This run uses the IHP SG13G2 PDK with a modified .lib file. The gates' delay, capacitance and power values were changed, so the results differ from those of the original IHP SG13G2. The other PDK files (.lef, .gds, wire RC) are unchanged.

`src/rtl/mult_seq_pkg.sv`:
```
// Shared types and default parameters for the multiplier operand sequencer.
//   seq_state_e : sequencer FSM state encoding
//   *_DEF       : default operand width, FIFO depth and multiplier latency
package mult_seq_pkg;

   localparam int unsigned WIDTH_DEF    = 4;
   localparam int unsigned DEPTH_DEF    = 4;
   localparam int unsigned MULT_LAT_DEF = 6;

   typedef enum logic [1:0] {
      IDLE  = 2'd0,
      ISSUE = 2'd1,
      WAIT  = 2'd2,
      HOLD  = 2'd3
   } seq_state_e;

endpackage

```
`src/rtl/mult_operand_fifo.sv`:
```
// Synchronous FIFO buffering packed {a, b} operand pairs.
//   clk, n_rst  : clock, synchronous active-low reset
//   push, wdata : write request and data (ignored when full)
//   pop, rdata  : read request; rdata shows the head entry
//   full, empty : occupancy flags
//   count       : number of stored entries
module mult_operand_fifo #(
   parameter int unsigned DATA_W = 8,
   parameter int unsigned DEPTH  = 4
) (
   input  logic                      clk,
   input  logic                      n_rst,
   input  logic                      push,
   input  logic [DATA_W-1:0]         wdata,
   input  logic                      pop,
   output logic [DATA_W-1:0]         rdata,
   output logic                      full,
   output logic                      empty,
   output logic [$clog2(DEPTH):0]    count
);

   localparam int unsigned PTR_W = $clog2(DEPTH);
   localparam int unsigned CNT_W = PTR_W + 1;

   logic [DATA_W-1:0] mem_q [DEPTH];
   logic [PTR_W-1:0]  wr_ptr_q, wr_ptr_d;
   logic [PTR_W-1:0]  rd_ptr_q, rd_ptr_d;
   logic [CNT_W-1:0]  cnt_q, cnt_d;
   logic              do_push, do_pop;

   assign full    = (cnt_q == CNT_W'(DEPTH));
   assign empty   = (cnt_q == '0);
   assign do_push = push && !full;
   assign do_pop  = pop && !empty;
   assign rdata   = mem_q[rd_ptr_q];
   assign count   = cnt_q;

   // Pointer and occupancy update; pointers wrap naturally at DEPTH.
   always_comb begin
      wr_ptr_d = wr_ptr_q;
      rd_ptr_d = rd_ptr_q;
      cnt_d    = cnt_q;
      if (do_push) wr_ptr_d = wr_ptr_q + PTR_W'(1);
      if (do_pop)  rd_ptr_d = rd_ptr_q + PTR_W'(1);
      case ({do_push, do_pop})
         2'b10:   cnt_d = cnt_q + CNT_W'(1);
         2'b01:   cnt_d = cnt_q - CNT_W'(1);
         default: cnt_d = cnt_q;
      endcase
   end

   always_ff @(posedge clk) begin
      if (!n_rst) begin
         wr_ptr_q <= '0;
         rd_ptr_q <= '0;
         cnt_q    <= '0;
      end else begin
         wr_ptr_q <= wr_ptr_d;
         rd_ptr_q <= rd_ptr_d;
         cnt_q    <= cnt_d;
      end
   end

   // Storage needs no reset: entries are only read after being written.
   always_ff @(posedge clk) begin
      if (do_push) mem_q[wr_ptr_q] <= wdata;
   end

endmodule

```
`src/rtl/mult_operand_sequencer.sv`:
```
// Feeds operand pairs to a fixed-latency shift-add multiplier and returns
// its products downstream in arrival order.
//   clk, n_rst                : clock, synchronous active-low reset
//   in_valid/in_ready/in_a/b  : operand pair input handshake
//   mul_start/mul_a/mul_b     : start pulse and operands to the multiplier
//   mul_product               : multiplier result, sampled after MULT_LAT
//   out_valid/out_ready       : result handshake
//   out_product               : captured product
module mult_operand_sequencer
   import mult_seq_pkg::*;
#(
   parameter int unsigned WIDTH      = WIDTH_DEF,
   parameter int unsigned FIFO_DEPTH = DEPTH_DEF,
   parameter int unsigned MULT_LAT   = MULT_LAT_DEF
) (
   input  logic               clk,
   input  logic               n_rst,
   input  logic               in_valid,
   output logic               in_ready,
   input  logic [WIDTH-1:0]   in_a,
   input  logic [WIDTH-1:0]   in_b,
   output logic               mul_start,
   output logic [WIDTH-1:0]   mul_a,
   output logic [WIDTH-1:0]   mul_b,
   input  logic [2*WIDTH-1:0] mul_product,
   output logic               out_valid,
   input  logic               out_ready,
   output logic [2*WIDTH-1:0] out_product
);

   localparam int unsigned DATA_W = 2 * WIDTH;
   localparam int unsigned FCNT_W = $clog2(FIFO_DEPTH) + 1;
   localparam int unsigned LAT_W  = (MULT_LAT > 1) ? $clog2(MULT_LAT) : 1;

   seq_state_e         state_q, state_d;
   logic [LAT_W-1:0]   cnt_q, cnt_d;
   logic               mul_start_q, mul_start_d;
   logic [WIDTH-1:0]   mul_a_q, mul_a_d;
   logic [WIDTH-1:0]   mul_b_q, mul_b_d;
   logic               out_valid_q, out_valid_d;
   logic [DATA_W-1:0]  out_product_q, out_product_d;

   logic               fifo_push, fifo_pop;
   logic [DATA_W-1:0]  fifo_rdata;
   logic               fifo_full, fifo_empty;
   logic [FCNT_W-1:0]  fifo_count;

   assign in_ready  = !fifo_full;
   assign fifo_push = in_valid && in_ready;
   assign fifo_pop  = (state_q == IDLE) && !fifo_empty;

   mult_operand_fifo #(
      .DATA_W (DATA_W),
      .DEPTH  (FIFO_DEPTH)
   ) u_fifo (
      .clk   (clk),
      .n_rst (n_rst),
      .push  (fifo_push),
      .wdata ({in_a, in_b}),
      .pop   (fifo_pop),
      .rdata (fifo_rdata),
      .full  (fifo_full),
      .empty (fifo_empty),
      .count (fifo_count)
   );

   // State register.
   always_ff @(posedge clk) begin
      if (!n_rst) state_q <= IDLE;
      else        state_q <= state_d;
   end

   // Next-state logic.
   always_comb begin
      state_d = state_q;
      case (state_q)
         IDLE:    if (fifo_count != '0) state_d = ISSUE;
         ISSUE:   state_d = WAIT;
         WAIT:    if (cnt_q == '0) state_d = HOLD;
         HOLD:    if (out_ready) state_d = IDLE;
         default: state_d = IDLE;
      endcase
   end

   // Output/datapath next values; the start pulse is set on the way into
   // ISSUE so that the registered mul_start is high only during ISSUE.
   always_comb begin
      mul_start_d   = 1'b0;
      mul_a_d       = mul_a_q;
      mul_b_d       = mul_b_q;
      cnt_d         = cnt_q;
      out_valid_d   = out_valid_q;
      out_product_d = out_product_q;
      case (state_q)
         IDLE: begin
            if (!fifo_empty) begin
               mul_a_d     = fifo_rdata[DATA_W-1:WIDTH];
               mul_b_d     = fifo_rdata[WIDTH-1:0];
               mul_start_d = 1'b1;
            end
         end
         ISSUE: cnt_d = LAT_W'(MULT_LAT - 1);
         WAIT: begin
            if (cnt_q == '0) begin
               out_product_d = mul_product;
               out_valid_d   = 1'b1;
            end else begin
               cnt_d = cnt_q - LAT_W'(1);
            end
         end
         HOLD:    if (out_ready) out_valid_d = 1'b0;
         default: ;
      endcase
   end

   always_ff @(posedge clk) begin
      if (!n_rst) begin
         cnt_q         <= '0;
         mul_start_q   <= 1'b0;
         mul_a_q       <= '0;
         mul_b_q       <= '0;
         out_valid_q   <= 1'b0;
         out_product_q <= '0;
      end else begin
         cnt_q         <= cnt_d;
         mul_start_q   <= mul_start_d;
         mul_a_q       <= mul_a_d;
         mul_b_q       <= mul_b_d;
         out_valid_q   <= out_valid_d;
         out_product_q <= out_product_d;
      end
   end

   assign mul_start   = mul_start_q;
   assign mul_a       = mul_a_q;
   assign mul_b       = mul_b_q;
   assign out_valid   = out_valid_q;
   assign out_product = out_product_q;

endmodule

```
`config.mk`:
```
export PLATFORM = ihp-sg13g2
export DESIGN_NAME = mult_operand_sequencer
export DESIGN_NICKNAME = d
export VERILOG_FILES = /design/src/rtl/mult_seq_pkg.sv /design/src/rtl/mult_operand_fifo.sv /design/src/rtl/mult_operand_sequencer.sv
export SDC_FILE = /design/constraint.sdc
export NUM_CORES = 1
export LEC_CHECK = 0
export BUFFER_PORTS_ARGS = -buffer_cell sg13g2_buf_2
export CAP_MARGIN = 30
export CORE_ASPECT_RATIO = 2
export CORE_MARGIN = 20
export CORE_UTILIZATION = 41
export CTS_CLUSTER_DIAMETER = 150
export DETAILED_ROUTE_END_ITERATION = 7
export LIB_FILES = /design/modified/sg13g2_stdcell_typ_1p20V_25C.lib
export PLACE_DENSITY = 0.57
export SYNTH_ARGS = -nofsm -noshare
export SYNTH_HDL_FRONTEND = slang
export SYNTH_SLANG_ARGS = --single-unit
```
`constraint.sdc`:
```
create_clock -name clk -period 1.1 [get_ports clk]
set_input_delay 0.11 -clock clk [delete_from_list [all_inputs] [get_ports clk]]
set_output_delay 0.11 -clock clk [all_outputs]
set_load 0.02 [all_outputs]
```
`ihp-sg13g2_excerpts/config.mk`:
```
# From ihp-sg13g2/config.mk (excerpt)
# The design's config.mk overrides what is set with ?=.
export DONT_USE_CELLS += \
sg13g2_lgcp_1 \
sg13g2_sighold \
sg13g2_slgcp_1 \
sg13g2_dfrbp_2
export IO_PLACER_V ?= Metal2
export IO_PLACER_H ?= Metal3
export CORE_MARGIN ?= 17.5
export PLACE_DENSITY ?= 0.65
export MIN_ROUTING_LAYER    ?= Metal2
export MAX_ROUTING_LAYER    ?= Metal5
```
`ihp-sg13g2_excerpts/tech.lef`:
```
# From ihp-sg13g2/lef/sg13g2_tech.lef (excerpt)
LAYER Metal1
  TYPE ROUTING ;
  DIRECTION HORIZONTAL ;
  PITCH 0.42 ;
  WIDTH 0.16 ;
END Metal1
LAYER Metal2
  TYPE ROUTING ;
  DIRECTION VERTICAL ;
  PITCH 0.48 ;
  WIDTH 0.20 ;
END Metal2
LAYER Metal3
  TYPE ROUTING ;
  DIRECTION HORIZONTAL ;
  PITCH 0.42 ;
  WIDTH 0.20 ;
END Metal3
LAYER Metal4
  TYPE ROUTING ;
  DIRECTION VERTICAL ;
  PITCH 0.48 ;
  WIDTH 0.20 ;
END Metal4
LAYER Metal5
  TYPE ROUTING ;
  DIRECTION HORIZONTAL ;
  PITCH 0.42 ;
  WIDTH 0.20 ;
END Metal5
# From ihp-sg13g2/lef/sg13g2_stdcell.lef (excerpt)
SITE CoreSite
  CLASS CORE ;
  SIZE 0.48 BY 3.78 ;
END CoreSite
```
`ihp-sg13g2_excerpts/setRC.tcl`:
```
# From ihp-sg13g2/setRC.tcl (excerpt)
# kohm/um and pF/um, for estimates until the routed wires are extracted.
set_layer_rc -layer Metal2 -resistance 2.53519E-03 -capacitance 1.69121E-04
set_layer_rc -layer Metal3 -resistance 1.54329E-03 -capacitance 1.82832E-04
set_layer_rc -layer Metal4 -resistance 6.31424E-04 -capacitance 1.66454E-04
set_layer_rc -layer Metal5 -resistance 6.84051E-04 -capacitance 8.57431E-05
set_wire_rc -signal -resistance 2.07259E-03 -capacitance 1.73072E-04
set_wire_rc -clock -resistance 2.48603E-03 -capacitance 1.44812E-04
```
`ihp-sg13g2_excerpts/modified/cells.lib`:
```
/* modified .lib: these are not the original PDK's values */
/* Excerpt of the modified library that the flow read. It holds, for a selection of cell families,
   the type with the most instances after synthesis of the first run. Some cells of the worst setup
   path after layout of the first run are included. Delay tables are given for some arcs of that
   path, cut to the rows and columns near its slews and loads. The other tables are samples, cut to
   their first index points. Other cells, attributes and tables are omitted. */
/* /design/modified/sg13g2_stdcell_typ_1p20V_25C.lib (modified) */
library (sg13g2_stdcell_typ_1p20V_25C) {
  delay_model : table_lookup;
  capacitive_load_unit (1,pf);
  leakage_power_unit : "1pW";
  time_unit : "1ns";
  voltage_unit : "1V";
  nom_voltage : 1.2;
  power_lut_template (POWER_7x7ds1) {
    variable_1 : input_transition_time;
    variable_2 : total_output_net_capacitance;
  }
  lu_table_template (TIMING_DELAY_7x7ds1) {
    variable_1 : input_net_transition;
    variable_2 : total_output_net_capacitance;
  }
  power_lut_template (passive_POWER_7x1ds1) {
    variable_1 : input_transition_time;
  }
  cell (sg13g2_a21oi_1) {
    area : 9.072;
    cell_leakage_power : 138.517;
    pin (Y) {
      direction : "output";
      function : "!((A1*A2)+B1)";
      timing () {
        related_pin : "A1";
        timing_sense : negative_unate;
        timing_type : combinational;
        cell_rise (TIMING_DELAY_7x7ds1) {
          index_1 ("0.0186, 0.0966");
          index_2 ("0.001, 0.0234, 0.039");
          values ( \
            "0.0426883, 0.16262, 0.24455", \
            "0.0661095, 0.192157, 0.274473" \
          );
        }
      }
    }
    pin (A1) {
      direction : "input";
      capacitance : 0.00310434;
    }
    pin (A2) {
      direction : "input";
      capacitance : 0.00314097;
    }
    pin (B1) {
      direction : "input";
      capacitance : 0.00296464;
    }
  }
  cell (sg13g2_and3_1) {
    area : 12.7008;
    cell_leakage_power : 131.996;
    pin (X) {
      direction : "output";
      function : "(A*B*C)";
      timing () {
        related_pin : "A";
        timing_sense : positive_unate;
        timing_type : combinational;
        cell_rise (TIMING_DELAY_7x7ds1) {
          index_1 ("0.0186, 0.0966");
          index_2 ("0.001, 0.0234");
          values ( \
            "0.0683243, 0.125786", \
            "0.092492, 0.150342" \
          );
        }
      }
    }
    pin (A) {
      direction : "input";
      capacitance : 0.00207929;
    }
    pin (B) {
      direction : "input";
      capacitance : 0.00206182;
    }
    pin (C) {
      direction : "input";
      capacitance : 0.00206843;
    }
  }
  cell (sg13g2_buf_1) {
    area : 7.2576;
    pin (X) {
      direction : "output";
      function : "A";
      timing () {
        related_pin : "A";
        timing_sense : positive_unate;
        timing_type : combinational;
        cell_fall (TIMING_DELAY_7x7ds1) {
          index_1 ("0.0186, 0.0966");
          index_2 ("0.001, 0.0234, 0.039");
          values ( \
            "0.0358348, 0.0733659, 0.0970863", \
            "0.0581273, 0.0966525, 0.120418" \
          );
        }
      }
    }
    pin (A) {
      direction : "input";
      capacitance : 0.00210495;
    }
  }
  cell (sg13g2_buf_2) {
    area : 9.072;
    cell_leakage_power : 156.129;
    pin (X) {
      direction : "output";
      function : "A";
    }
    pin (A) {
      direction : "input";
      capacitance : 0.00243591;
    }
  }
  cell (sg13g2_dfrbpq_1) {
    area : 48.9888;
    cell_leakage_power : 709.617;
    pin (Q) {
      direction : "output";
      function : "IQ";
      timing () {
        related_pin : "CLK";
        timing_sense : non_unate;
        timing_type : rising_edge;
        cell_rise (TIMING_DELAY_7x7ds1) {
          index_1 ("0.0186, 0.0966, 0.174");
          index_2 ("0.0234, 0.039");
          values ( \
            "0.259221, 0.3099", \
            "0.303851, 0.354667", \
            "0.333742, 0.384545" \
          );
        }
      }
    }
    pin (CLK) {
      direction : "input";
      capacitance : 0.00229883;
      internal_power () {
        rise_power (passive_POWER_7x1ds1) {
          index_1 ("0.0186, 0.0966, 0.174");
          values ( \
            "0.00894791, 0.00863501, 0.00865639" \
          );
        }
      }
    }
    pin (D) {
      direction : "input";
      capacitance : 0.00117828;
    }
    pin (RESET_B) {
      direction : "input";
      capacitance : 0.00422193;
    }
    ff (IQ,IQN) {
      clear : "RESET_B'";
      clocked_on : "CLK";
      next_state : "D";
    }
  }
  cell (sg13g2_inv_1) {
    area : 5.4432;
    cell_leakage_power : 49.7725;
    pin (Y) {
      direction : "output";
      function : "!(A)";
      timing () {
        related_pin : "A";
        timing_sense : negative_unate;
        timing_type : combinational;
        cell_rise (TIMING_DELAY_7x7ds1) {
          index_1 ("0.0186, 0.0966, 0.174");
          index_2 ("0.001, 0.0234");
          values ( \
            "0.0160405, 0.0662196", \
            "0.0310701, 0.0993556", \
            "0.0385783, 0.125603" \
          );
        }
      }
    }
    pin (A) {
      direction : "input";
      capacitance : 0.00240866;
    }
  }
  cell (sg13g2_mux2_1) {
    area : 18.144;
    cell_leakage_power : 357.192;
    pin (X) {
      direction : "output";
      function : "(!S*A0)+(S*A1)";
      timing () {
        related_pin : "A0";
        timing_sense : positive_unate;
        timing_type : combinational;
        cell_rise (TIMING_DELAY_7x7ds1) {
          index_1 ("0.0186, 0.0966");
          index_2 ("0.001, 0.0234");
          values ( \
            "0.0544337, 0.103091", \
            "0.0789026, 0.127789" \
          );
        }
      }
      internal_power () {
        related_pin : "S";
        rise_power (POWER_7x7ds1) {
          index_1 ("0.0186, 0.0966");
          index_2 ("0.001, 0.0234");
          values ( \
            "0.00853216, 0.00888993", \
            "0.0084463, 0.00878593" \
          );
        }
      }
    }
    pin (A0) {
      direction : "input";
      capacitance : 0.00261372;
    }
    pin (A1) {
      direction : "input";
      capacitance : 0.00271153;
    }
    pin (S) {
      direction : "input";
      capacitance : 0.00474729;
    }
  }
  cell (sg13g2_nand2_2) {
    area : 10.8864;
    pin (Y) {
      direction : "output";
      function : "!(A*B)";
      timing () {
        related_pin : "B";
        timing_sense : negative_unate;
        timing_type : combinational;
        cell_fall (TIMING_DELAY_7x7ds1) {
          index_1 ("0.0966, 0.174");
          index_2 ("0.001, 0.0468, 0.078");
          values ( \
            "0.046458, 0.137824, 0.192262", \
            "0.0572883, 0.163379, 0.220284" \
          );
        }
      }
    }
    pin (A) {
      direction : "input";
      capacitance : 0.00452921;
    }
    pin (B) {
      direction : "input";
      capacitance : 0.00462764;
    }
  }
  cell (sg13g2_nand3_1) {
    area : 9.072;
    cell_leakage_power : 134.265;
    pin (Y) {
      direction : "output";
      function : "!(A*B*C)";
    }
    pin (A) {
      direction : "input";
      capacitance : 0.00233261;
    }
    pin (B) {
      direction : "input";
      capacitance : 0.00243769;
    }
    pin (C) {
      direction : "input";
      capacitance : 0.00241313;
    }
  }
  cell (sg13g2_nor2_1) {
    area : 7.2576;
    cell_leakage_power : 74.6312;
    pin (Y) {
      direction : "output";
      function : "!(A+B)";
    }
    pin (A) {
      direction : "input";
      capacitance : 0.00240214;
    }
    pin (B) {
      direction : "input";
      capacitance : 0.00230606;
    }
  }
  cell (sg13g2_nor2_2) {
    area : 10.8864;
    pin (Y) {
      direction : "output";
      function : "!(A+B)";
      timing () {
        related_pin : "B";
        timing_sense : negative_unate;
        timing_type : combinational;
        cell_rise (TIMING_DELAY_7x7ds1) {
          index_1 ("0.0186, 0.0966");
          index_2 ("0.001, 0.0234");
          values ( \
            "0.0369625, 0.118187", \
            "0.061386, 0.158558" \
          );
        }
      }
    }
    pin (A) {
      direction : "input";
      capacitance : 0.00458462;
    }
    pin (B) {
      direction : "input";
      capacitance : 0.00442741;
    }
  }
  cell (sg13g2_nor3_2) {
    area : 16.3296;
    pin (Y) {
      direction : "output";
      function : "!(A+B+C)";
      timing () {
        related_pin : "A";
        timing_sense : negative_unate;
        timing_type : combinational;
        cell_fall (TIMING_DELAY_7x7ds1) {
          index_1 ("0.0186, 0.0966, 0.174");
          index_2 ("0.001, 0.0468");
          values ( \
            "0.0312643, 0.096479", \
            "0.0673701, 0.152644", \
            "0.088483, 0.196254" \
          );
        }
      }
    }
    pin (A) {
      direction : "input";
      capacitance : 0.00455016;
    }
    pin (B) {
      direction : "input";
      capacitance : 0.00454392;
    }
    pin (C) {
      direction : "input";
      capacitance : 0.00440176;
    }
  }
  cell (sg13g2_o21ai_1) {
    area : 9.072;
    cell_leakage_power : 127.906;
    pin (Y) {
      direction : "output";
      function : "!((A1+A2)*B1)";
      timing () {
        related_pin : "A1";
        timing_sense : negative_unate;
        timing_type : combinational;
        cell_rise (TIMING_DELAY_7x7ds1) {
          index_1 ("0.0186, 0.0966, 0.174");
          index_2 ("0.001, 0.0234, 0.039");
          values ( \
            "0.078873, 0.26388, 0.390561", \
            "0.112511, 0.302118, 0.429133", \
            "0.134383, 0.334843, 0.462323" \
          );
        }
      }
      internal_power () {
        related_pin : "B1";
        rise_power (POWER_7x7ds1) {
          index_1 ("0.0186, 0.0966, 0.174");
          index_2 ("0.001, 0.0234, 0.039");
          values ( \
            "0.00238207, 0.00310443, 0.00309371", \
            "0.00216635, 0.00277245, 0.00282726", \
            "0.00237491, 0.00256898, 0.00276077" \
          );
        }
      }
    }
    pin (A1) {
      direction : "input";
      capacitance : 0.00306811;
    }
    pin (A2) {
      direction : "input";
      capacitance : 0.00303995;
    }
    pin (B1) {
      direction : "input";
      capacitance : 0.00292076;
    }
  }
  cell (sg13g2_or2_1) {
    area : 9.072;
    cell_leakage_power : 108.001;
    pin (X) {
      direction : "output";
      function : "(A+B)";
      timing () {
        related_pin : "A";
        timing_sense : positive_unate;
        timing_type : combinational;
        cell_rise (TIMING_DELAY_7x7ds1) {
          index_1 ("0.0186, 0.0966, 0.174");
          index_2 ("0.001, 0.0234");
          values ( \
            "0.0434024, 0.0942026", \
            "0.0720184, 0.123222", \
            "0.0904727, 0.142345" \
          );
        }
      }
    }
    pin (A) {
      direction : "input";
      capacitance : 0.00175281;
    }
    pin (B) {
      direction : "input";
      capacitance : 0.00163096;
    }
  }
  cell (sg13g2_tiehi) {
    area : 7.2576;
    cell_leakage_power : 53.4208;
    pin (L_HI) {
      direction : "output";
      function : "1";
    }
  }
  cell (sg13g2_xnor2_1) {
    area : 14.5152;
    cell_leakage_power : 140.232;
    pin (Y) {
      direction : "output";
      function : "!(A^B)";
      timing () {
        related_pin : "A";
        timing_sense : non_unate;
        timing_type : combinational;
        cell_rise (TIMING_DELAY_7x7ds1) {
          index_1 ("0.0186, 0.0966");
          index_2 ("0.001, 0.0234, 0.039");
          values ( \
            "0.0500444, 0.171502, 0.254239", \
            "0.0753828, 0.201096, 0.284169" \
          );
        }
      }
    }
    pin (A) {
      direction : "input";
      capacitance : 0.00511583;
    }
    pin (B) {
      direction : "input";
      capacitance : 0.00463036;
    }
  }
}
```
# results with the modified .lib
; ---- After elaboration in Yosys (flattened, before gate mapping)
; Memories as Yosys holds them, arrays and structs flattened. A register that Yosys moved wholly into a read port is not among the register bits.
; Index checks and enable logic that the tools add are counted.
[totals]
reg_bits = 22
latchBits = 0
ramBits = 32
rom_bits = 0
input_bits = 20
output_inout_bits = 19
word_cells = 58
n_memories = 1
[op_classes]
addsub = 5
n_mul = 0
div = 0
magnitude_cmp = 0
eq_ne = 10
n_shift = 0
mux = 13
n_bitwise = 1
reduce_logical = 20
[memory_table]
columns = memory, words, width, read_ports, rd_clocked_by_memory_dff, wr, line
row1 = u_fifo.mem_q, 4, 8, 1, 1, 1, mult_operand_fifo.sv:25  ; logic [DATA_W-1:0] mem_q [DEPTH];
[ops]
columns = cell, n
row1 = $pmux W3 S2, 2
row2 = $pmux W2 S4, 1
row3 = $reduce_and A2 Y1, 4
row4 = $eq A2 B2 Y1 const B, 3
row5 = $logic_not A3 Y1, 2
row6 = $mux W2, 3
row7 = $ne A2 B2 Y1 const B, 3
row8 = $reduce_and A3 Y1, 2
row9 = $reduce_bool A2 Y1, 3
row10 = $sub A3 B1 Y3 const B, 2
row11 = $mux W1, 5
row12 = $add A2 B1 Y2 const B, 2
row13 = $eq A2 B1 Y1 const B, 2
row14 = $logic_and A1 B1 Y1, 4
row15 = $add A3 B1 Y3 const B, 1
row16 = $eq A3 B3 Y1 const B, 1
row17 = $logic_not A1 Y1, 3
row18 = $mux W3, 1
row19 = $reduce_bool A3 Y1, 1
row20 = $logic_not A2 Y1, 1
row21 = $ne A2 B1 Y1 const B, 1
row22 = $pmux W1 S2, 1
row23 = $not A1 Y1, 1

; ---- Depth between registers and ports, before layout
; Gate-level depths: netlist of the first run.
[depth]
ltp_word = 6
mapped_depth = 7
depth_no_buf = 4

; ---- By module
; Synthesis of the first run repeated with hierarchy kept, for this count alone.
[unflattened]
cells_unflattened = 252
hier_area_um2 = 5617.3
[by_module_without_submodules]
columns = mod, n_inst, cells_each, area_per_inst_um2, seq_area_each_um2
row1 = mult_operand_fifo, 1, 137, 3467.3, 2008.5
row2 = mult_operand_sequencer, 1, 115, 2150.0, 1126.7

; ---- Least setup slack after synthesis of the first run
; No wires, ideal clock.
[synth_path]
kind = reg2reg
from = register u_fifo.cnt_q[0] (netlist: u_fifo.count[0])
to = memory u_fifo.mem_q[3][0]
setup_time_ps = 138
arrival_time_ps = 727
t_required_ps = 962
path_slack_ps = 235
path_stages_with_launch = 6
path_buffers = 1
period_less_slack_ps = 865
path_cell_list = dfrbpq_1 -> nor2_1 -> a21oi_2 -> and3_1 -> buf_4 -> mux2_1
[synth_via]
elab_chain_len = 6
[synth_lines]
columns = element, line
row1 = start: declaration, mult_operand_fifo.sv:28  ; logic [CNT_W-1:0] cnt_q, cnt_d;
row2 = start signal: assignment, mult_operand_fifo.sv:60  ; cnt_q <= cnt_d;
row3 = $eq A3 B3 Y1 (*), mult_operand_fifo.sv:31  ; assign full = (cnt_q == CNT_W'(DEPTH));
row4 = $logic_not A1 Y1 (*), "mult_operand_fifo.sv:33, mult_operand_sequencer.sv:48"
row5 = $logic_and A1 B1 Y1, mult_operand_sequencer.sv:49  ; assign fifo_push = in_valid && in_ready;
row6 = $logic_and A1 B1 Y1 (*), mult_operand_fifo.sv:33  ; assign do_push = push && !full;
row7 = $mux W1 (*), mult_operand_fifo.sv:66  ; if (do_push) mem_q[wr_ptr_q] <= wdata;
row8 = $mux W1 (not written as such) (*), mult_operand_fifo.sv:66
row9 = end: declaration, mult_operand_fifo.sv:25
; Mark *: on every way between the ends. The rest lies on a longest branch, timed or not.

; ---- Final worst setup path of the first run
[layout_path]
from = register u_fifo.cnt_q[2] (netlist: u_fifo.count[2])
to = register mul_a_q[0] (netlist: mul_a[0])
[layout_via]
elab_chain_len = 3
[layout_lines]
columns = element, line
row1 = $logic_not A3 Y1, mult_operand_fifo.sv:32  ; assign empty = (cnt_q == '0);
row2 = $not A1 Y1 (no source line), --
row3 = $reduce_and A2 Y1 (no source line), --
row4 = end signal: assignment, mult_operand_sequencer.sv:127  ; mul_a_q <= mul_a_d;
row5 = end: declaration, mult_operand_sequencer.sv:38  ; logic [WIDTH-1:0] mul_a_q, mul_a_d;
; No other way between the ends.
; A chain may end at the register's enable or synchronous reset.

; ---- Use of the excerpt's cells after synthesis of the first run
[synth_cells_by_type]
columns = lib_cell, n, area_um2
row1 = dfrbpq_1, 62, 3037.3
row2 = mux2_1, 32, 580.6
row3 = inv_1, 19, 103.4
row4 = o21ai_1, 17, 154.2
row5 = nand3_1, 14, 127.0
row6 = a21oi_1, 9, 81.6
row7 = nor2_1, 8, 58.1
row8 = xnor2_1, 5, 72.6
row9 = buf_2, 5, 45.4
row10 = buf_1, 4, 29.0
row11 = or2_1, 3, 27.2
row12 = and3_1, 2, 25.4
row13 = nor3_2, 1, 16.3
row14 = nand2_2, 1, 10.9
row15 = nor2_2, 1, 10.9
row16 = tiehi, 1, 7.3
row17 = types not in the excerpt (14), 51, 783.8
row18 = total, 235, 5171.0

; ---- Cell delays on the worst setup path of the routed design of the first run
; With extracted wires. A load is pins plus wire; the timer also models wire resistance, so a delay can differ from the table's value at that load.
[layout_path_start]
kind = reg2reg
launch_clock_arrival_ns = 0.1793
[layout_arcs]
columns = lib_cell, pins, edges, input_wire_delay_ns, in_slew_ns, fanout, load_cap_pF, arc_delay_ns
row1 = dfrbpq_1, CLK->Q, rise->rise, 0.0000, 0.0154, 7, 0.0344, 0.2929
row2 = nor3_2, A->Y, rise->fall, 0.0003, 0.1693, 4, 0.0155, 0.1208
row3 = nor2_2, B->Y, fall->rise, 0.0002, 0.0778, 3, 0.0184, 0.1280
row4 = nand2_2, B->Y, rise->fall, 0.0002, 0.1168, 5, 0.0274, 0.1038
row5 = buf_1, A->X, fall->fall, 0.0002, 0.0805, 5, 0.0218, 0.0889
row6 = o21ai_1, A1->Y, fall->rise, 0.0001, 0.0519, 1, 0.0030, 0.1095
[layout_path_end]
arrival_time_ns = 1.0242
t_required_ns = 1.1204
path_slack_ns = 0.0963

# results with the modified .lib
==> results.cfg, run 1 <==
[sta]
tns_ns = 0
drv_fanout = 1
drv_slew = 0
timing.fmax_ghz = 0.996
clock_skew_ns = 0.00508
rsz0062_at_grt = false
worst_slew_pin_slew_ns = 0.259
fin_crit_ns = 1.00
max_slew_margin_pct = 89.7
setup_viol_count_final = 0
hold_viol = 0
finalCritPeriodShare_pct = 91.2
setup_ws_ns = 0.0963

[route]
post-route-drc-count = 0
vias = 1929
wl_per_cell_um = 23.9
antenna_left = 0
routed_wl_um = 8610
drt-initial-drc-count = 76
vias_per_cell = 5.36
dr.pass1.iters = 4

[grt]
grt-ovfl-total = 0
grt_antenna_before_repair = 0
grt_pass1_vias = 2043
gr-usage-all-layers_pct = 5.49
grt_max_degree = 17
grt_pass1_wl_um = 13500

[yosys]
yosys_warnings = 1
synthCells = 235
synth_cell_types = 30
synth-seq-area-share_pct = 58.7
synth_seq_cells = 62
post_synth.cell_area_avg_um2 = 22.0
synth_area_um2 = 5170

[placed_design]
gp_congestion = 0.480
dp_hpwl_um = 6600
pre_cts_ws_ns = 0.0540
place_area_um2 = 5970
portBuffers = 38

[die]
die_w_um = 119
die_area_um2 = 23700
nWellTaps = 0
fp.dieH_um = 199
pin_count = 39
rows = 41
core_um2 = 12300
start_util_pct = 42.1

[pwr]
vdd_drop_max_mv = 8.17
power.leakage_uw = 0.381
p_per_area_nw_per_um2 = 1230

[worst_setup_path]
worst-setup-path-type = flop to flop
r2r_slack_ns = 0.1
critPathMaxStageDelay_ns = 0.29
start_kind = flop
worstReg2RegEnd = mul_a[0]
crit_buf_inv = 1
crit_required_ns = 1.12
cpLargestDelayFamily = simple AND/OR/NAND/NOR gates
path_cells = nor3_2 > nor2_2 > nand2_2 > buf_1 > o21ai_1
crit_fanout = 7
slowest_stage = dfrbpq_1
endpoint_kind = flop
reg2reg_from = u_fifo.count[2]
cp.arrival_ns = 1.02
ff2ff_path_depth = 5

[clock_network]
cts_buffer_depth = 2
cts_tree = built
clock-sinks = 62
clockRootBuffer = buf_8
htreeDepth = 4
clock_latency_ns = 0.18
path_clk_slew_ns = 0.02
cts_resized = 0
cts_inserted_buffers = 17

[min_path]
min_from = mul_product[5]
hp-class = input pin to flop
whs_path_depth = 3
hold-path-endpoint = out_product[5]

[final_layout]
diodes = 0
area_growth_pct = 30.6
fill_cells = 668
design_area_um2 = 6750
nNetsFinal = 380
multi_input_area_um2 = 1900
final_util_pct = 55.0
drive_gt1_share_pct = 20.6
seq_area_um2 = 3040

[outcome]
violations = max-fanout violations
outcome = complete, but fails checks

[run]
drv_cap = 0
[synthesized netlist by cell type]
library cell   n  area, um^2
xnor2_1        5        72.6
buf_1          4        29.0
buf_4          2        29.0
nand3_1       14         127
nand3b_1       2        25.4
inv_1         19         103
nor2_1         8        58.1
a21oi_2        7         102
mux2_1        32         581
a221oi_1       3        43.5
a21oi_1        9        81.6
a21o_1         1        12.7
nor4_2         1        21.8
nor2b_1        1        9.07
mux4_1         8         305
nor2_2         1        10.9
and3_1         2        25.4
nand2_1       11        79.8
nand2_2        1        10.9
o21ai_1       17         154
and2_1         1        9.07
dfrbpq_1      62        3040
buf_2          5        45.4
buf_8          1        23.6
nor3_2         1        16.3
nor3_1         4        36.3
or2_1          3        27.2
nand2b_1       8        72.6
tiehi          1        7.26
nand2b_2       1        14.5
[how the worst max path moves through the flow]
stage | start | endpoint | slack [ns] | depth (start not counted)
2_1_floorplan | u_fifo.count[0] | u_fifo.mem_q[3][0] | 0.23 | 5
3_3_place_gp | u_fifo.count[0] | u_fifo.mem_q[2][5] | 0.09 | 4
3_5_place_dp | u_fifo.count[2] | u_fifo.mem_q[2][7] | 0.05 | 3
4_1_cts | u_fifo.count[2] | u_fifo.mem_q[2][7] | 0.03 | 3
5_1_grt | u_fifo.count[2] | mul_a[0] | 0.02 | 5
6_report | u_fifo.count[2] | mul_a[0] | 0.1 | 5
[layer usage]
| layer | track usage, % | vias up | wire (um) |
|---|---|---|---|
| Metal5 | 0 | - | 0 |
| Metal4 | 0 | 0 | 135 |
| Metal3 | 7.46 | 26 | 3170 |
| Metal2 | 15.5 | 840 | 5310 |
| Metal1 | - | 1063 | - |
[report_power, final]
part / total (uW) / internal, uW / switching (uW)
combinational: 1500 / 807 / 691
clock: 3380 / 2640 / 734
sequential: 3420 / 3180 / 233
total: 8290 / 6630 / 1660
[repair_timing]
item                                    in CTS  in global routing
endpoints found under the setup margin       0                  8
setup buffers                                0                  1
hold buffers                                 0                  0
[flip-flops by register name, indices dropped and copies added (netlist names)]
name and count:
u_fifo.rd_ptr_q 2, mul_start 1, cnt_q 3, out_valid 1, u_fifo.wr_ptr_q 2, mul_a 4, mul_b 4, u_fifo.mem_q 32
state_q 2, out_product 8, u_fifo.count 3
[logic make-up after synthesis]
| family | synth area share [%] |
|---|---|
| other | 0.140 |
| xor gates and xnor gates | 1.40 |
| AOI/OAI and AO/OA | 7.61 |
| buffers and inverters | 4.46 |
| and+or+nand+nor | 10.5 |
| DFF | 58.7 |
| muxes | 17.1 |
[cells in the final DEF, fill, tap and decap left out]
master    netlist  routed
a21o_1          1       1
a21oi_1         9       9
a21oi_2         7       7
a221oi_1        3       3
and2_1          1       1
and3_1          2       2
buf_1           4      14
buf_16          0      16
buf_2           5      44
buf_4           2       1
buf_8           1       1
dfrbpq_1       62      62
inv_1          19      19
mux2_1         32      32
mux4_1          8       8
nand2_1        11      11
nand2_2         1       1
nand2b_1        8       8
nand2b_2        1       1
nand3_1        14      14
nand3b_1        2       2
nor2_1          8       8
nor2_2          1       1
nor2b_1         1       1
nor3_1          4       4
nor3_2          1       1
nor4_2          1       1
o21ai_1        17      17
or2_1           3       3
tiehi           1      62
xnor2_1         5       5
[worst reg2reg max path, delay by kind of cell, from the launching register on]
| family | cells | stage delay (ns) |
|---|---|---|
| simple gates | 3 | 0.35 |
| flops | 1 | 0.29 |
| compound gates | 1 | 0.11 |
| buf+inv | 1 | 0.09 |
[metrics by stage]
stage	hold slack, ns	instances	total power [uW]
3_3_place_gp	0.259	340	4910
2_1_floorplan	0.210	296	4500
5_1_grt	0.0597	360	8640
4_1_cts	0.0615	359	8380
3_5_place_dp	0.262	340	4940
6_report	0.0760	360	8290
[cell type report]
type / instances / share of cell area, %
Clock buffer: 19 / 11.4
Tie cell: 62 / 6.66
Timing Repair Buffer: 57 / 7.36
Sequential cell: 62 / 45.0
Inverter: 19 / 1.53
Multi-Input combinational cell: 141 / 28.1
No activity file was read; power rests on OpenSTA's default activity.
==> run 2, diff against run 1 <==
CORE_ASPECT_RATIO = unset   (was 2)
SYNTH_HIERARCHICAL = 1   (was unset)
# results with the modified .lib
==> run 2 against run 1 <==
  * The run still ends with max-fanout violations unresolved
  * Die area is 3.9% higher
  * Non-clock buffer count is 12 higher
  * Clock power is 37% lower
  * Cell area is 3.6% higher
  * Clock skew hardly changed
  * Highest routed layer is now Metal5
  * Largest power group unchanged
  * Synthesized cell count is 7.2% higher
  * Global-route usage is 0.43 points lower
  * Setup slack worse by 0.023 ns
  * Largest cell class unchanged
  * Power is 24% lower
  * Combinational power is 39% lower
  * First-iteration DRC count is 21% higher
  * Critical path depth is 5 higher
==> results.cfg, run 2 <==
[route]
vias = 2002
drt-initial-drc-count = 92
dr.pass1.iters = 4
routed_wl_um = 8460
antenna_left = 0
vias_per_cell = 4.99
wl_per_cell_um = 21.1
post-route-drc-count = 0

[grt]
top_usage_layer = Metal2
grt_antenna_before_repair = 0
grt_pass1_vias = 2155
grt_max_degree = 17
gr-usage-all-layers_pct = 5.06
grtUsagemetal3_pct = 8.13
grt_pass1_wl_um = 13400
metal4_usage_pct = 0
grtUsagemetal2_pct = 12.6
grt-ovfl-total = 0

[worst_setup_path]
endpoint_kind = flop
crit_fanout = 8
worst-setup-path-type = flop to flop
start_kind = flop
cp.arrival_ns = 1.09
crit_required_ns = 1.16

[final_layout]
area_growth_pct = 24.5
largest_reg_flops = 32
final_cell_mix = 64 x tiehi, 61 x dfrbpq_1, 43 x buf_2, 40 x mux2_1, 39 x buf_1
drive_gt1_share_pct = 22.2
layout_commonest_cell = tiehi
diodes = 0
top_register = u_fifo/mem_q
nNetsFinal = 408
final_util_pct = 52.9
fill_cells = 771

[pwr]
vdd_drop_max_mv = 6.72
p_total_uw = 6310
power.leakage_uw = 0.412
p_per_area_nw_per_um2 = 902

[sta]
tns_ns = 0
hold_viol = 0
worst_slew_pin_slew_ns = 0.194
clock_skew_ns = 0.00530
setup_viol_count_final = 0
fin_crit_ns = 1.03
setup_ws_ns = 0.0732
finalCritPeriodShare_pct = 93.3
max_slew_margin_pct = 92.3
drv_slew = 0
timing.fmax_ghz = 0.974
drv_fanout = 1

[yosys]
synth_commonest_cells = 64 x dfrbpq_1, 40 x mux2_1, 25 x and2_1
post_synth.cell_area_avg_um2 = 22.3
yosysTopAreaCellShare_pct = 55.8
yosys.area.top_type = dfrbpq_1
synth_top_flop_cell = dfrbpq_1
ys_top_cells_by_area = dfrbpq_1 56%, mux2_1 13%, mux4_1 5.4%
synth_cell_types = 32
synth-seq-area-share_pct = 55.8
yosys_warnings = 4
synthCells = 252
synth_most_common_cell = dfrbpq_1
synth_area_um2 = 5620
synth_seq_cells = 64

[die]
nWellTaps = 0
pin_count = 39
die_w_um = 157
fp.dieH_um = 157
die_area_um2 = 24700
start_util_pct = 42.5
core_um2 = 13200
rows = 30

[placed_design]
dp_hpwl_um = 6200
gp_congestion = 0.469
portBuffers = 38
pre_cts_ws_ns = 0.00868

[clock_network]
cts_inserted_buffers = 17
cts_hold_buffers = 0
clockRootBuffer = buf_4
clock-sinks = 64
cts_buffer_depth = 2
cts_tree = built
htreeDepth = 4
path_clk_slew_ns = 0.02
clock_latency_ns = 0.21

[outcome]
violations = max-fanout violations
outcome = complete, but fails checks

[min_path]
hp-class = input pin to flop

[run]
drv_cap = 0
## run 2: metal layers
metal | vias to the layer above | wire length (um) | part of all wire [%]
Metal2 | 837 | 4560 | 54
Metal5 | - | 1 | 0.012
Metal1 | 1153 | - | -
Metal4 | 2 | 33 | 0.39
Metal3 | 10 | 3870 | 46
## run 2: final timing paths
check / start / to / slack [ns] / cells after the start
max: u_fifo/count[1] / mul_b[2] / 0.07 / 10
min: out_ready / state_q[1] / 0.03 / 2
max reg2reg: u_fifo/count[1] / mul_b[2] / 0.07 / 10
min reg2reg: u_fifo/mem_q[1][4] / u_fifo/mem_q[1][4] / 0.31 / 1
## run 2: cell families after synthesis
group           synth area share, %
simple gates                   15.1
flops                          55.8
mux                            18.3
compound gates                 4.88
buf+inv                        4.30
xor+xnor                       1.29
other cells                   0.258
## run 2: final cells by class
cell class | count | area, um^2 | area share [%]
inverters | 6 | 32.7 | 0.467
tie cells | 64 | 464 | 6.64
multi-input cells | 166 | 2240 | 32.1
clock buffers | 32 | 501 | 7.16
flip-flops and latches | 64 | 3140 | 44.9
repair buffers | 69 | 611 | 8.74
## run 2: through the flow
stage          cell area [um^2]  hold WS [ns]  instances
3_5_place_dp               6460         0.242        365
6_report                   6990        0.0286        401
3_3_place_gp               6460         0.240        365
2_1_floorplan              6090         0.183        314
4_1_cts                    6960        0.0232        397
5_1_grt                    6990        0.0180        401
## run 2: critical path: stages, from the launching register on
cell and delay [ns]:
dfrbpq_2 0.22, buf_1 0.06, nor3_2 0.03, buf_2 0.06, nor3_2 0.10, buf_2 0.08, buf_1 0.05, buf_1 0.06
buf_1 0.10, nand2b_1 0.09, a21oi_2 0.05
## run 2: timing repair
item	in CTS	in global routing
gates resized for setup	0	2
setup buffers	0	4
endpoints found under the setup margin	0	15
hold endpoints to repair	0	0
## run 2: power by group
| part | total, uW | switching, uW | internal, uW |
|---|---|---|---|
| clock network | 2120 | 627 | 1500 |
| registers | 3270 | 162 | 3110 |
| logic | 919 | 367 | 553 |
| total | 6310 | 1160 | 5160 |
